$ cat config.mk
export PLATFORM = asap7
export DESIGN_NAME = next_state_decoder
export DESIGN_NICKNAME = d
export VERILOG_FILES = /design/src/rtl/cu_pkg.sv /design/src/rtl/moc_timer.sv /design/src/rtl/next_state_decoder.sv
export SDC_FILE = /design/constraint.sdc
export NUM_CORES = 1
export LEC_CHECK = 0
export BUFFER_PORTS_ARGS = -buffer_cell BUFx4_ASAP7_75t_R
export CORE_MARGIN = 1
export CORE_UTILIZATION = 49
export CORNER = WC
export CTS_BUF_LIST = BUFx16f_ASAP7_75t_R
export DETAILED_ROUTE_END_ITERATION = 16
export GPL_TIMING_DRIVEN = 0
export PLACE_DENSITY = 0.86
export SLEW_MARGIN = 20
export SYNTH_ARGS = -nofsm -noshare
export SYNTH_HDL_FRONTEND = slang
export SYNTH_SLANG_ARGS = --single-unit
$ cat constraint.sdc
# times in ps, capacitances in fF
create_clock -name CLK -period 1489 [get_ports CLK]
set_input_delay 297.8 -clock CLK [delete_from_list [all_inputs] [get_ports CLK]]
set_output_delay 297.8 -clock CLK [all_outputs]
set_load 1 [all_outputs]
$ cat src/rtl/cu_pkg.sv
// Shared definitions for the ARM-subset control unit: microstate codes,
// IR field positions and small decode helpers.
package cu_pkg;

    typedef enum logic [6:0] {
        S_RESET      = 7'd0,
        S_FETCH_ADDR = 7'd1,
        S_FETCH_INC  = 7'd2,
        S_FETCH_WAIT = 7'd3,
        S_DECODE     = 7'd4,
        S_DP_IMM     = 7'd6,
        S_DP_SHIFT   = 7'd7,
        S_BL         = 7'd9,
        S_B          = 7'd10,
        S_PRE_ADDR   = 7'd33,
        S_LD_START   = 7'd34,
        S_LD_WAIT    = 7'd35,
        S_LD_WB      = 7'd36,
        S_POST_ADDR  = 7'd37,
        S_WB_PRE     = 7'd38,
        S_WB_POST    = 7'd39,
        S_ST_MDR     = 7'd40,
        S_ST_START   = 7'd41,
        S_ST_WAIT    = 7'd42
    } cu_state_e;

    localparam int COND_HI  = 31;
    localparam int L_BIT    = 20;
    localparam int W_BIT    = 21;
    localparam int P_BIT    = 24;
    localparam int I_BIT    = 25;
    localparam int LINK_BIT = 24;

    function automatic logic is_wait(input cu_state_e s);
        return (s == S_FETCH_WAIT) || (s == S_LD_WAIT) || (s == S_ST_WAIT);
    endfunction

    // Base-register writeback after a load/store: pre-indexed only with W set.
    function automatic cu_state_e wb_target(input logic [31:0] ir_v);
        cu_state_e r;
        if (ir_v[P_BIT] && ir_v[W_BIT]) begin
            r = S_WB_PRE;
        end else if (!ir_v[P_BIT]) begin
            r = S_WB_POST;
        end else begin
            r = S_FETCH_ADDR;
        end
        return r;
    endfunction

endpackage

$ cat src/rtl/moc_timer.sv
// Counts cycles spent waiting for memory completion; flags the last
// permitted wait cycle.
module moc_timer #(
    parameter int MOC_TIMEOUT = 16,
    parameter int TW          = 5
) (
    input  logic CLK,
    input  logic CLR,
    input  logic clear,
    input  logic enable,
    output logic expired
);

    localparam logic [TW-1:0] LAST = TW'(MOC_TIMEOUT - 1);

    logic [TW-1:0] cnt_r;

    // Wait-cycle counter, restarted on every state change.
    always_ff @(posedge CLK) begin
        if (CLR || clear) begin
            cnt_r <= {TW{1'b0}};
        end else if (enable) begin
            cnt_r <= cnt_r + TW'(1);
        end else begin
            cnt_r <= cnt_r;
        end
    end

    assign expired = (cnt_r == LAST);

endmodule

$ cat src/rtl/next_state_decoder.sv
// Microsequencer for the ARM-subset CPU: holds the microstate and picks the
// next one from the IR, the condition result and memory completion.
module next_state_decoder
    import cu_pkg::*;
#(
    parameter int MOC_TIMEOUT = 16,
    parameter int TW          = 5
) (
    input  logic        CLK,
    input  logic        CLR,
    input  logic [31:0] ir,
    input  logic        cond,
    input  logic        moc,
    output logic [6:0]  state,
    output logic        bus_err,
    output logic        illegal
);

    cu_state_e state_r;
    cu_state_e nxt_s;
    logic      bus_err_r;
    logic      illegal_r;
    logic      ill_set_s;
    logic      timeout_s;
    logic      expired_s;
    logic      tmr_clr_s;
    logic      tmr_en_s;
    logic      ir_unused_s;

    assign tmr_clr_s   = (nxt_s != state_r);
    assign tmr_en_s    = is_wait(state_r) && !moc;
    assign ir_unused_s = ^{ir[COND_HI:28], ir[23:22], ir[19:5], ir[3:0]};

    moc_timer #(
        .MOC_TIMEOUT (MOC_TIMEOUT),
        .TW          (TW)
    ) u_moc_timer (
        .CLK     (CLK),
        .CLR     (CLR),
        .clear   (tmr_clr_s),
        .enable  (tmr_en_s),
        .expired (expired_s)
    );

    // Next-state selection, illegal detection and timeout abort.
    always_comb begin
        nxt_s     = S_FETCH_ADDR;
        ill_set_s = 1'b0;
        timeout_s = 1'b0;
        case (state_r)
            S_RESET:      nxt_s = S_FETCH_ADDR;
            S_FETCH_ADDR: nxt_s = S_FETCH_INC;
            S_FETCH_INC:  nxt_s = S_FETCH_WAIT;
            S_FETCH_WAIT: begin
                if (moc) begin
                    nxt_s = S_DECODE;
                end else if (expired_s) begin
                    nxt_s     = S_RESET;
                    timeout_s = 1'b1;
                end else begin
                    nxt_s = S_FETCH_WAIT;
                end
            end
            S_DECODE: begin
                if (!cond) begin
                    nxt_s = S_FETCH_ADDR;
                end else if (ir[27:25] == 3'b101) begin
                    nxt_s = ir[LINK_BIT] ? S_BL : S_B;
                end else if ((ir[27:26] == 2'b00) && ir[I_BIT]) begin
                    nxt_s = S_DP_IMM;
                end else if ((ir[27:26] == 2'b00) && !ir[4]) begin
                    nxt_s = S_DP_SHIFT;
                end else if (ir[27:26] == 2'b01) begin
                    nxt_s = ir[P_BIT] ? S_PRE_ADDR : S_POST_ADDR;
                end else begin
                    nxt_s     = S_FETCH_ADDR;
                    ill_set_s = 1'b1;
                end
            end
            S_DP_IMM, S_DP_SHIFT, S_BL, S_B, S_WB_PRE, S_WB_POST:
                nxt_s = S_FETCH_ADDR;
            S_PRE_ADDR, S_POST_ADDR:
                nxt_s = ir[L_BIT] ? S_LD_START : S_ST_MDR;
            S_LD_START:   nxt_s = S_LD_WAIT;
            S_LD_WAIT: begin
                if (moc) begin
                    nxt_s = S_LD_WB;
                end else if (expired_s) begin
                    nxt_s     = S_RESET;
                    timeout_s = 1'b1;
                end else begin
                    nxt_s = S_LD_WAIT;
                end
            end
            S_LD_WB:      nxt_s = wb_target(ir);
            S_ST_MDR:     nxt_s = S_ST_START;
            S_ST_START:   nxt_s = S_ST_WAIT;
            S_ST_WAIT: begin
                if (moc) begin
                    nxt_s = wb_target(ir);
                end else if (expired_s) begin
                    nxt_s     = S_RESET;
                    timeout_s = 1'b1;
                end else begin
                    nxt_s = S_ST_WAIT;
                end
            end
            default: begin
                nxt_s     = S_FETCH_ADDR;
                ill_set_s = 1'b1;
            end
        endcase
    end

    // State register with registered status flags; CLR wins over everything.
    always_ff @(posedge CLK) begin
        if (CLR) begin
            state_r   <= S_RESET;
            bus_err_r <= 1'b0;
            illegal_r <= 1'b0;
        end else begin
            state_r   <= nxt_s;
            bus_err_r <= timeout_s;
            illegal_r <= illegal_r | ill_set_s;
        end
    end

    assign state   = state_r;
    assign bus_err = bus_err_r;
    assign illegal = illegal_r;

endmodule

# Yosys cells after proc, flatten, opt, wreduce, memory -nomap -nowiden

Cells that the tools add are included.

Equal/unequal tests: 22
Bitwise logic cells: 2
Reduce and logical (&&, ||, !) cells: 15
Multiplexer cells: 24
Add/sub/neg operators: 1

Operator list:

| cell                  | count |
|---|---|
| $pmux W7 S11          | 1 |
| $eq A7 B6 Y1 const B  | 10 |
| $mux W6               | 10 |
| $eq A7 B3 Y1 const B  | 3 |
| $reduce_or A18 Y1     | 1 |
| $eq A7 B2 Y1 const B  | 2 |
| $eq A7 B4 Y1 const B  | 2 |
| $eq A7 B1 Y1 const B  | 1 |
| $logic_not A7 Y1      | 1 |
| $mux W7               | 1 |
| $ne A7 B7 Y1          | 1 |
| $mux W1               | 6 |
| $mux W3               | 2 |
| $reduce_or A3 Y1      | 2 |
| $add A5 B1 Y5 const B | 1 |
| $eq A5 B4 Y1 const B  | 1 |
| $logic_and A1 B1 Y1   | 4 |
| $mux W2               | 2 |
| $mux W4               | 1 |
| $eq A3 B3 Y1 const B  | 1 |
| $logic_or A1 B1 Y1    | 3 |
| $eq A2 B1 Y1 const B  | 1 |
| $logic_not A1 Y1      | 2 |
| $logic_not A2 Y1      | 1 |
| other kinds (4)       | 4 |

Word-level logic and storage cells: 68
Register bits after elaboration: 14
Input port bits: 36

# Depth between registers and ports, before layout

Gate-level depths: netlist of the first run.

Depth after elaboration: 9
Gate-level depth with buffers: 8
Mapped depth without buffers: 7

# Hierarchy

From an unflattened synthesis of the first run, not the netlist that was laid out.

Cells, all modules: 133
Area, all modules: 15.105 um^2

Modules (own cells, without submodules):

| module             | sequential area each (um^2) | area each (um^2) | instances | cells each |
|---|---|---|---|---|
| next_state_decoder | 2.041                       | 11.445           | 1         | 105 |
| moc_timer          | 1.458                       | 3.660            | 1         | 28 |

# Least setup slack after synthesis of the first run

No wires, ideal clock.

Kind: input -> register
Start: in cond
End: reg u_moc_timer.cnt_r[0]
Data arrival time: 637.7 ps
Data required time: 1459.9 ps
Path buffers: 0
Setup slack: 822.2 ps
Library setup time: 29.1 ps
Cell stages on the path: 7
Path through: AND2x2 > AND5x1 > OA211x2 > OR5x1 > XNOR2x1 > AND5x2 > AND3x2

Longest elaborated chain between the ends: 4

RTL lines:

| element              | RTL line                 | source |
|---|---|---|
| from (decl)          | next_state_decoder.sv:12 | `input logic cond,` |
| $mux W6              | next_state_decoder.sv:65 | `if (!cond) begin` |
| $pmux W7 S11         | next_state_decoder.sv:50 | `case (state_r)` |
| $ne A7 B7 Y1         | next_state_decoder.sv:30 | `assign tmr_clr_s = (nxt_s != state_r);` |
| $logic_or A1 B1 Y1   | moc_timer.sv:20          | `if (CLR \|\| clear) begin` |
| to (signal assigned) | moc_timer.sv:21          | `cnt_r <= {TW{1'b0}};` |
| to (signal assigned) | moc_timer.sv:23          | `cnt_r <= cnt_r + TW'(1);` |
| to (signal assigned) | moc_timer.sv:25          | `cnt_r <= cnt_r;` |
| to (decl)            | moc_timer.sv:16          | `logic [TW-1:0] cnt_r;` |

No other way between the ends.
A chain may end at the register's enable or synchronous reset.

# Final worst setup path of the first run

Start: in cond
End: reg u_moc_timer.cnt_r[2]

The elaborated chain is that of the path after synthesis.

==> results.ini, run 1 <==
[worst_hold_path]
whs_endpoint = u_moc_timer.cnt_r[4]
whs_path_depth = 2
hold_path_class = flop to flop
hp-start = u_moc_timer.cnt_r[4]

[clock_tree]
insertion_delay_ps = 49
cts_resized = 0
ctsHtreeMaxLevel = 1
cts_buffer_depth = 2
cts_hold_buf = 0
cts_buffers = 3
cts_setup_buffers = 0
cts_root_buf = BUFx16f
cts_sinks = 12
cts_tree = built
clkTransAtPathRegs_ps = 12

[synth]
synth_area_um2 = 15.1
syn_area_per_cell_um2 = 0.119
yosysTopAreaCellShare_pct = 23.1
synth_cells = 127
yosysTopAreaCell = DFFHQNx1
ys_top_cells_by_area = DFFHQNx1 (23%), OA211x2 (6.2%), OA21x2 (4.7%)
yosys_register_bits = 12
synth.distinct_cells = 38
synth-seq-area-share_pct = 23.1
yosysWarningCount = 1

[power]
p_int_mw = 0.0221
p_seq_share_pct = 28.0
p_sw_mw = 0.00657
power.share.switching_pct = 22.7
leakage_nw = 277
comb_power_share_pct = 21.3
fin_total_pwr_mw = 0.0289
power.share.clock_pct = 50.8
peakVddDrop_uv = 1610
p_per_area_nw_per_um2 = 1510

[setup_path]
critPathArrivalTime_ps = 701
critPathCaptureType = flop
rr_startpoint = u_moc_timer.cnt_r[1]
r2r-end = u_moc_timer.cnt_r[2]
crit_required_ps = 1518
startpoint_type = input pin
setup.worst_path.class = input pin to flop
r2r_slack_ps = 982
cp_max_fo = 5
r2r_cells = 7

[detailed_routing]
antenna_left = 0
wl_per_cell_um = 1.60
wl_m2_um = 100
num_vias = 1261
drt_iter0_markers = 44
wl_m3_um = 158
drc = 0
totalWireLength_um = 303
first_pass_iters = 3
wl_m4_um = 35
via_per_inst = 6.67

[layout]
multi_input_area_um2 = 9.86
fin_nets = 186
diodes = 0
syn_to_final_growth_pct = 26.2
final_cell_mix = BUFx4 (17), INVx1 (13), DFFHQNx1 (12)
layout-drive-gt1-share_pct = 51.7
seq_area_um2 = 3.50
final_common_cell = BUFx4
final_core_util_pct = 64.3
fill_cells = 158
final_cell_area_um2 = 19.1

[die]
die_area_um2 = 57.2
die-height_um = 7.56
die_w_um = 7.56
core-area_um2 = 29.7
num_rows = 20
io_pins = 45
initial_utilization_pct = 50.9

[place]
hpwl_um = 231
place_area_um2 = 18.1
place_congestion = 0.483
port-buffer-count = 17

[outcome]
status = completed

[grt]
grt_max_degree = 11
overflow = 0
grt_pass1_vias = 1190
grt_pass1_wl_um = 510
track_usage_pct = 6.89

[sta]
maxSlewViolCount = 0
fin_tns_setup_ps = 0
finalClockSkew_ps = 1.59
tightestPinTransition_ps = 68.7
hold_ws_ps = 105
setup_viol = 0
slew_headroom_pct = 78.5
hold_viol = 0
min_period_over_period_pct = 45.1
max_freq_mhz = 1490
finalWorstPathRequiredPeriod_ps = 672
rsz0062_at_grt = false

[run]
cap_violations = 0

-- metal layers --
metal  vias to the layer above  share of wire [%]  track usage, %
M3                          89                 52            14.8
M4                          11                 12            3.49
M7                           -                  0               0
M2                         671                 33            13.2
M1                         490                  -               -
M6                           0                  0               0
M5                           0                3.0            2.04
-- critical path: stages --
cell and delay (ps):
BUFx4 35, AND2x2 30, AND5x1 48, OA211x2 65, OR5x1 86, XNOR2x1 25
AND5x2 63, AND3x2 49
-- synthesized netlist by cell type (all sizes together) --
master,number
AND2,10
AND3,7
AND4,4
AND5,2
AO21,6
AO211,1
AO221,1
AO33,2
AOI21,2
BUF,7
DFFHQN,12
INV,18
NAND2,5
NAND3,1
NOR2,7
NOR3,1
OA21,7
OA211,8
OA31,1
OA33,1
OAI21,4
OR2,3
OR3,8
OR4,4
OR5,1
TIELO,1
XNOR2,1
XOR2,2
-- worst max-delay path by stage --
stage	startpoint	to	slack, ps	cells after the start
after floorplan	cond	u_moc_timer.cnt_r[0]	822	7
after global placement	cond	u_moc_timer.cnt_r[2]	764	8
after detailed placement	cond	u_moc_timer.cnt_r[0]	762	8
after CTS	cond	u_moc_timer.cnt_r[0]	819	8
after global routing	cond	u_moc_timer.cnt_r[2]	810	8
final	cond	u_moc_timer.cnt_r[2]	817	8
-- cells by family (layout without fill, tap and decap cells) --
kind of cell	after synthesis	in the layout	synth area share, %
other cells	1	2	0.289
compound gates	33	33	25.8
flops	12	12	23.1
xor+xnor	3	3	3.27
buf+inv	25	46	11.5
simple gates	53	53	36.0
-- registers in the layout, summed over array words and instances, names as in the netlist --
signal,cells
bus_err,1
state,5
illegal,1
u_moc_timer.cnt_r,5
-- cell type report --
cell class / count / share of cell area, %
clock buffer: 3 / 5.03
timing repair buffer: 17 / 9.08
clock inverter: 1 / 0.305
multi-input combinational: 89 / 51.6
tap: 40 / 6.10
tie: 2 / 0.458
sequential: 12 / 18.3
inverter: 18 / 4.88
buffer: 7 / 4.27
-- stage by stage --
stage	instances	setup WS, ps
6_report	189	817
3_3_place_gp	185	764
3_5_place_dp	185	762
4_1_cts	189	819
5_1_grt	189	810
2_1_floorplan	128	822
-- power groups by stage --
stage | clock network [mW] | registers [mW] | logic [mW]
finish | 0.0147 | 0.00810 | 0.00615
global route | 0.0150 | 0.00810 | 0.00638
CTS | 0.0147 | 0.00810 | 0.00612
detailed placement | 0 | 0.00826 | 0.00607
global placement | 0 | 0.00826 | 0.00601
floorplan | 0 | 0.00825 | 0.00448
No activity file was read; power rests on OpenSTA's default activity.
==> run 2: changes to the inputs <==
ABC_AREA = 1   (was not set)
PLACE_DENSITY = 0.83   (was 0.86)
clock period = 705 ps   (was 1489 ps; I/O delays follow)
==> results.ini, run 2 <==
[sta]
maxSlewViolCount = 0  ; unchanged
max_freq_mhz = 2240
setup_viol = 0  ; unchanged
slew_headroom_pct = 65.4  ; -13 points
hold_ws_ps = 120  ; +15.0 ps
hold_viol = 0  ; unchanged
tightestPinTransition_ps = 111  ; +42.0 ps
min_period_over_period_pct = 63.3
fin_tns_setup_ps = 0  ; unchanged
rsz0062_at_grt = false
finalWorstPathRequiredPeriod_ps = 447
finalClockSkew_ps = 1.48  ; -0.117 ps

[power]
leakage_nw = 323  ; +17%
peakVddDrop_uv = 1640  ; +1.8%
comb_power_share_pct = 51.3  ; +30 points
p_per_area_nw_per_um2 = 4490  ; +200%
fin_total_pwr_mw = 0.104  ; +260%
power.share.clock_pct = 29.9  ; -21 points
p_sw_mw = 0.0399  ; +510%
p_seq_share_pct = 18.8  ; -9.2 points
power.share.switching_pct = 38.4  ; +16 points
p_int_mw = 0.0636  ; +190%

[run]
cap_violations = 0  ; unchanged

[grt]
grt_pass1_vias = 1293  ; +8.7%
track_usage_pct = 6.47  ; -0.42 points
grt_pass1_wl_um = 562  ; +10%
grt_max_degree = 8  ; -3
overflow = 0  ; unchanged

[synth]
yosysWarningCount = 1  ; unchanged
synthArstFlopShare_pct = 0  ; unchanged
syn_area_per_cell_um2 = 0.117  ; -2.2%
synth-seq-area-share_pct = 18.4  ; -4.7 points
yosys_register_bits = 12  ; unchanged
synth_commonest_cells = INVx1 (22), NAND2x1 (17), NOR2x1 (17), AOI21x1 (12), DFFHQNx1 (12)
ys_top_cells_by_area = DFFHQNx1 (18%), NAND2x1 (7.8%), NOR2x1 (7.8%)
synth_area_um2 = 19.0  ; +26%
yosysTopAreaCell = DFFHQNx1
yosysMostFrequentCell = INVx1
synthFlopType = DFFHQNx1
yosysTopAreaCellShare_pct = 18.4  ; -4.7 points
synth.distinct_cells = 31  ; -18%
synth_cells = 163  ; +28%

[die]
initial_utilization_pct = 52.0  ; +1.1 points
die_area_um2 = 67.7  ; +18%
die_w_um = 8.23  ; +8.8%
io_pins = 45  ; unchanged
die-height_um = 8.23  ; +8.8%
core-area_um2 = 36.6  ; +23%
num_rows = 22  ; +10%

[setup_path]
cp_max_fo = 6  ; +1
crit_buf_inv = 2  ; +1
cpPeakStageDelay_ps = 109  ; +23 ps
crit_required_ps = 731  ; -787 ps
setup.worst_path.class = flop to flop
critPathArrivalTime_ps = 472  ; -229 ps
crit_slowest_cell = DFFHQNx1
crit_top_cell = NAND2x1
r2r_cells = 10  ; +3
startpoint_type = flop
rr_startpoint = state[3]
critPathTopFamily = simple AND/OR/NAND/NOR gates
cp_cell_sequence = INVx4 > NAND3x2 > NOR2x2 > INVx2 > NAND2x1 > AND2x4 > NAND2x1 > NOR2x1 > XOR2x2 > NOR3x1
crit_cells = 10  ; +2
r2r-end = u_moc_timer.cnt_r[2]
r2r_slack_ps = 258  ; -724 ps
critPathCaptureType = flop

[layout]
layout-drive-gt1-share_pct = 38.4  ; -13 points
fin_nets = 222  ; +19%
final_cell_mix = INVx1 (22), NAND2x1 (17), NOR2x1 (17), BUFx4 (17)
multi_input_area_um2 = 12.9  ; +31%
final_common_cell = INVx1
fill_cells = 208  ; +32%
diodes = 0  ; unchanged
syn_to_final_growth_pct = 21.5
seq_area_um2 = 3.50  ; unchanged

[clock_tree]
cts_tree = built
cts_buffers = 3  ; unchanged
cts_sinks = 12  ; unchanged
insertion_delay_ps = 49  ; about the same
cts_setup_buffers = 0  ; unchanged
cts_hold_buf = 0  ; unchanged
ctsHtreeMaxLevel = 1  ; unchanged
clkTransAtPathRegs_ps = 13  ; about the same
cts_resized = 0  ; unchanged
cts_buffer_depth = 2  ; unchanged
cts_root_buf = BUFx16f

[detailed_routing]
antenna_left = 0  ; unchanged
via_per_inst = 5.67  ; -15%
drt_iter0_markers = 7  ; -84%
drc = 0  ; unchanged
wl_per_cell_um = 1.37  ; -15%
totalWireLength_um = 313  ; +3.3%
num_vias = 1299  ; +3.0%
first_pass_iters = 2  ; -1

[outcome]
status = completed

[worst_hold_path]
hold_path_class = input pin to flop
whs_endpoint = state[3]
hp-start = CLR
whs_path_depth = 2  ; unchanged

[place]
port-buffer-count = 17  ; unchanged
hpwl_um = 271  ; +17%
place_congestion = 0.483  ; +0.10%

-- run 2: cell count changes in the layout (fill, tap and decap cells not counted), moves of 4 or more --
cell / previous run / this run
NAND2x1: 5 / 17
OR4x1: 4 / 0
NOR3x1: 1 / 8
OAI21x1: 4 / 10
AND4x1: 4 / 0
AND3x2: 5 / 0
OA211x2: 8 / 2
AOI21x1: 2 / 12
INVx1: 13 / 22
NOR2x1: 7 / 17
NOR2x2: 0 / 5
-- run 2: per-stage QoR --
stage | setup WS [ps] | instances | cell area (um2) | utilization, %
final | 258 | 229 | 23.1 | 63.2
after global routing | 243 | 229 | 23.1 | 63.2
after CTS | 258 | 229 | 23.1 | 63.2
after detailed placement | 220 | 225 | 22.1 | 60.4
after global placement | 232 | 225 | 22.1 | 60.4
after floorplan | 279 | 164 | 19.1 | -
-- run 2: worst max path at each step --
| stage | startpoint | endpoint | slack [ps] |
|---|---|---|---|
| after detailed placement | moc | u_moc_timer.cnt_r[2] | 220 |
| final | state[3] | u_moc_timer.cnt_r[2] | 258 |
| after global routing | state[3] | u_moc_timer.cnt_r[1] | 243 |
| after global placement | moc | u_moc_timer.cnt_r[2] | 232 |
| after floorplan | state[3] | u_moc_timer.cnt_r[2] | 279 |
| after CTS | state[3] | u_moc_timer.cnt_r[2] | 258 |
-- run 2: metal layers --
layer	wire length, um	global-route usage (%)
M7	0	0
M2	119	13.8
M3	160	13.2
M5	10	2.38
M6	0	0
M4	23	2.03
-- run 2: cell families after synthesis --
group | synth area share, %
flops | 18.4
compound gates | 21.7
other cells | 0.230
xor+xnor | 5.06
simple gates | 41.0
buf+inv | 13.7
-- run 2: layout make-up --
type | instances | area share (%)
multi-input combinational | 112 | 55.7
sequential | 12 | 15.2
inverter | 32 | 7.58
timing repair buffer | 17 | 7.51
tap | 44 | 5.56
clock buffer | 3 | 4.17
buffer | 6 | 3.66
tie | 2 | 0.379
clock inverter | 1 | 0.253
-- run 2: power by group through the flow --
stage,logic (mW),registers [mW],clock network [mW]
3_3_place_gp,0.0529,0.0199,0
3_5_place_dp,0.0536,0.0199,0
5_1_grt,0.0557,0.0196,0.0317
2_1_floorplan,0.0460,0.0198,0
4_1_cts,0.0539,0.0195,0.0312
6_report,0.0533,0.0195,0.0310
-- run 2: worst register-to-register path, stage by stage, from the launching register on --
cell and delay, ps:
DFFHQNx1 109, INVx4 37, NAND3x2 42, NOR2x2 31, INVx2 25, NAND2x1 21
AND2x4 38, NAND2x1 28, NOR2x1 22, XOR2x2 48, NOR3x1 22
==> run 3: changes to the inputs <==
ABC_AREA = 0   (was 1)
CORE_UTILIZATION = 45   (was 49)
clock period = 410 ps   (was 705 ps; I/O delays follow)
==> results.ini, run 3 (synthesis gave the netlist of run 1 again) <==
[grt]
track_usage_pct = 7.59  ; +1.1 points
grt_max_degree = 11  ; +3
overflow = 0  ; unchanged
grt_pass1_vias = 1289  ; -0.31%
grt_pass1_wl_um = 571  ; +1.6%

[run]
cap_violations = 0  ; unchanged

[clock_tree]
cts_sinks = 12  ; unchanged
insertion_delay_ps = 48  ; about the same
ctsHtreeMaxLevel = 1  ; unchanged
cts_root_buf = BUFx16f
clkTransAtPathRegs_ps = 12  ; about the same
cts_buffers = 3  ; unchanged
cts_hold_buf = 0  ; unchanged
cts_tree = built
cts_buffer_depth = 2  ; unchanged

[detailed_routing]
wl_m4_um = 26  ; +13%
first_pass_iters = 4  ; +2
wl_per_cell_um = 1.70  ; +24%
drt_iter0_markers = 36  ; +29
wl_m2_um = 117  ; -1.7%
totalWireLength_um = 348  ; +11%
antenna_left = 0  ; unchanged
wl_m3_um = 194  ; +21%
via_per_inst = 6.21  ; +9.6%
drc = 0  ; unchanged
num_vias = 1274  ; -1.9%
routed.top_layer = M5

[layout]
final_cell_mix = BUFx4 (17), INVx1 (13), BUFx2 (12), DFFHQNx1 (12), OA211x2 (8)
fin_nets = 201  ; -9.5%
diodes = 0  ; unchanged
layout-drive-gt1-share_pct = 56.4  ; +18 points
syn_to_final_growth_pct = 35.8
finalNonFillerCells = 205  ; -10%
final_cell_area_um2 = 20.6  ; -11%
final_common_cell = BUFx4

[sta]
finalWorstPathRequiredPeriod_ps = 474  ; +27.1 ps
slew_headroom_pct = 77.2  ; +12 points
timing.final.ws_setup_ps = -63.6  ; -322 ps
hold_ws_ps = 61.0  ; -58.6 ps
max_freq_mhz = 2110  ; -5.7%
fin_tns_setup_ps = -292  ; -292 ps
min_period_over_period_pct = 116  ; +52 points
maxSlewViolCount = 0  ; unchanged
finalClockSkew_ps = 1.31  ; -0.169 ps
rsz0062_at_grt = true
setup_viol = 5  ; +5
tightestPinTransition_ps = 73.0  ; -37.8 ps
hold_viol = 0  ; unchanged

[setup_path]
r2r_slack_ps = -64  ; -322 ps
critPathCaptureType = flop
cpPeakStageDelay_ps = 94  ; -16 ps
setup.worst_path.class = flop to flop
critPathArrivalTime_ps = 503  ; +31 ps
startpoint_type = flop
crit_required_ps = 439  ; -291 ps
cp_max_fo = 5  ; -1
crit_top_cell = AND3x2
crit_slowest_cell = DFFHQNx1
crit_buf_inv = 2  ; unchanged
cp_cell_sequence = INVx2 > BUFx3 > AND3x2 > OA21x2 > OR5x1 > XNOR2x1 > AND5x2 > AND3x2
critPathTopFamily = simple AND/OR/NAND/NOR gates

[power]
leakage_nw = 311  ; -3.8%
p_per_area_nw_per_um2 = 5050  ; +12%
peakVddDrop_uv = 4710  ; +190%

[die]
num_rows = 21  ; -4.5%
io_pins = 45  ; unchanged
die_w_um = 7.80  ; -5.2%
initial_utilization_pct = 46.7  ; -5.3 points
core-area_um2 = 32.5  ; -11%
die-height_um = 7.80  ; -5.2%
die_area_um2 = 60.9  ; -10%

[outcome]
status = complete, but fails checks
violations = setup timing

[place]
place_area_um2 = 18.2  ; -18%
place_congestion = 0.493  ; +1.9%
port-buffer-count = 17  ; unchanged
dp_slack_ps = -101  ; -321 ps
hpwl_um = 249  ; -8.0%
dp_cells = 187  ; -17%

[worst_hold_path]
hold_path_class = input pin to flop

-- run 3: cell types whose count changed in the layout (fill, tap and decap cells not counted), moves of 7 or more --
cell     before  now
INVx1        22   13
NOR2x1       17    7
NOR3x1        8    1
AOI21x1      12    2
BUFx2         2   12
NAND2x1      17    5
-- run 3: final cells by class --
| class | count | area (um2) |
|---|---|---|
| fill | 171 | 11.9 |
| inverter | 18 | 0.933 |
| tap | 42 | 1.22 |
| sequential | 12 | 3.50 |
| tie | 2 | 0.0875 |
| buffer | 7 | 0.875 |
| multi-input combinational | 89 | 10.1 |
| clock buffer | 3 | 0.962 |
| timing repair buffer | 32 | 2.90 |
-- run 3: metal layers --
layer,GRT usage (%),vias up
M1,-,520
M2,13.7,672
M3,17.8,70
M4,2.85,12
M5,2.23,0
M6,0,0
M7,0,-
-- run 3: path summary, 6_finish.rpt --
kind,cells after the start,to,startpoint
worst max-delay path,8,u_moc_timer.cnt_r[2],state[2]
worst min-delay path,2,state[0],CLR
worst max register to register,8,u_moc_timer.cnt_r[2],state[2]
worst min register to register,2,u_moc_timer.cnt_r[4],u_moc_timer.cnt_r[4]
-- run 3: repair_timing --
action / 4_1_cts / 5_1_grt
gates resized for setup: 4 / 0
pin swaps: 12 / 0
endpoints found under the setup margin: 5 / 5
setup buffers: 13 / 2
-- run 3: report_power, final --
group          leakage [nW]  total, mW  internal (mW)  switching, mW
combinational           258     0.0231         0.0124         0.0105
sequential             31.1     0.0294         0.0288       0.000551
clock                  21.2     0.0513         0.0394         0.0119
total                   311      0.104         0.0806         0.0229
-- run 3: through the flow --
stage               utilization, %  power [mW]
floorplan                        -      0.0457
global placement              55.9      0.0512
detailed placement            55.9      0.0514
CTS                           62.9       0.104
global route                  63.4       0.106
finish                        63.4       0.104
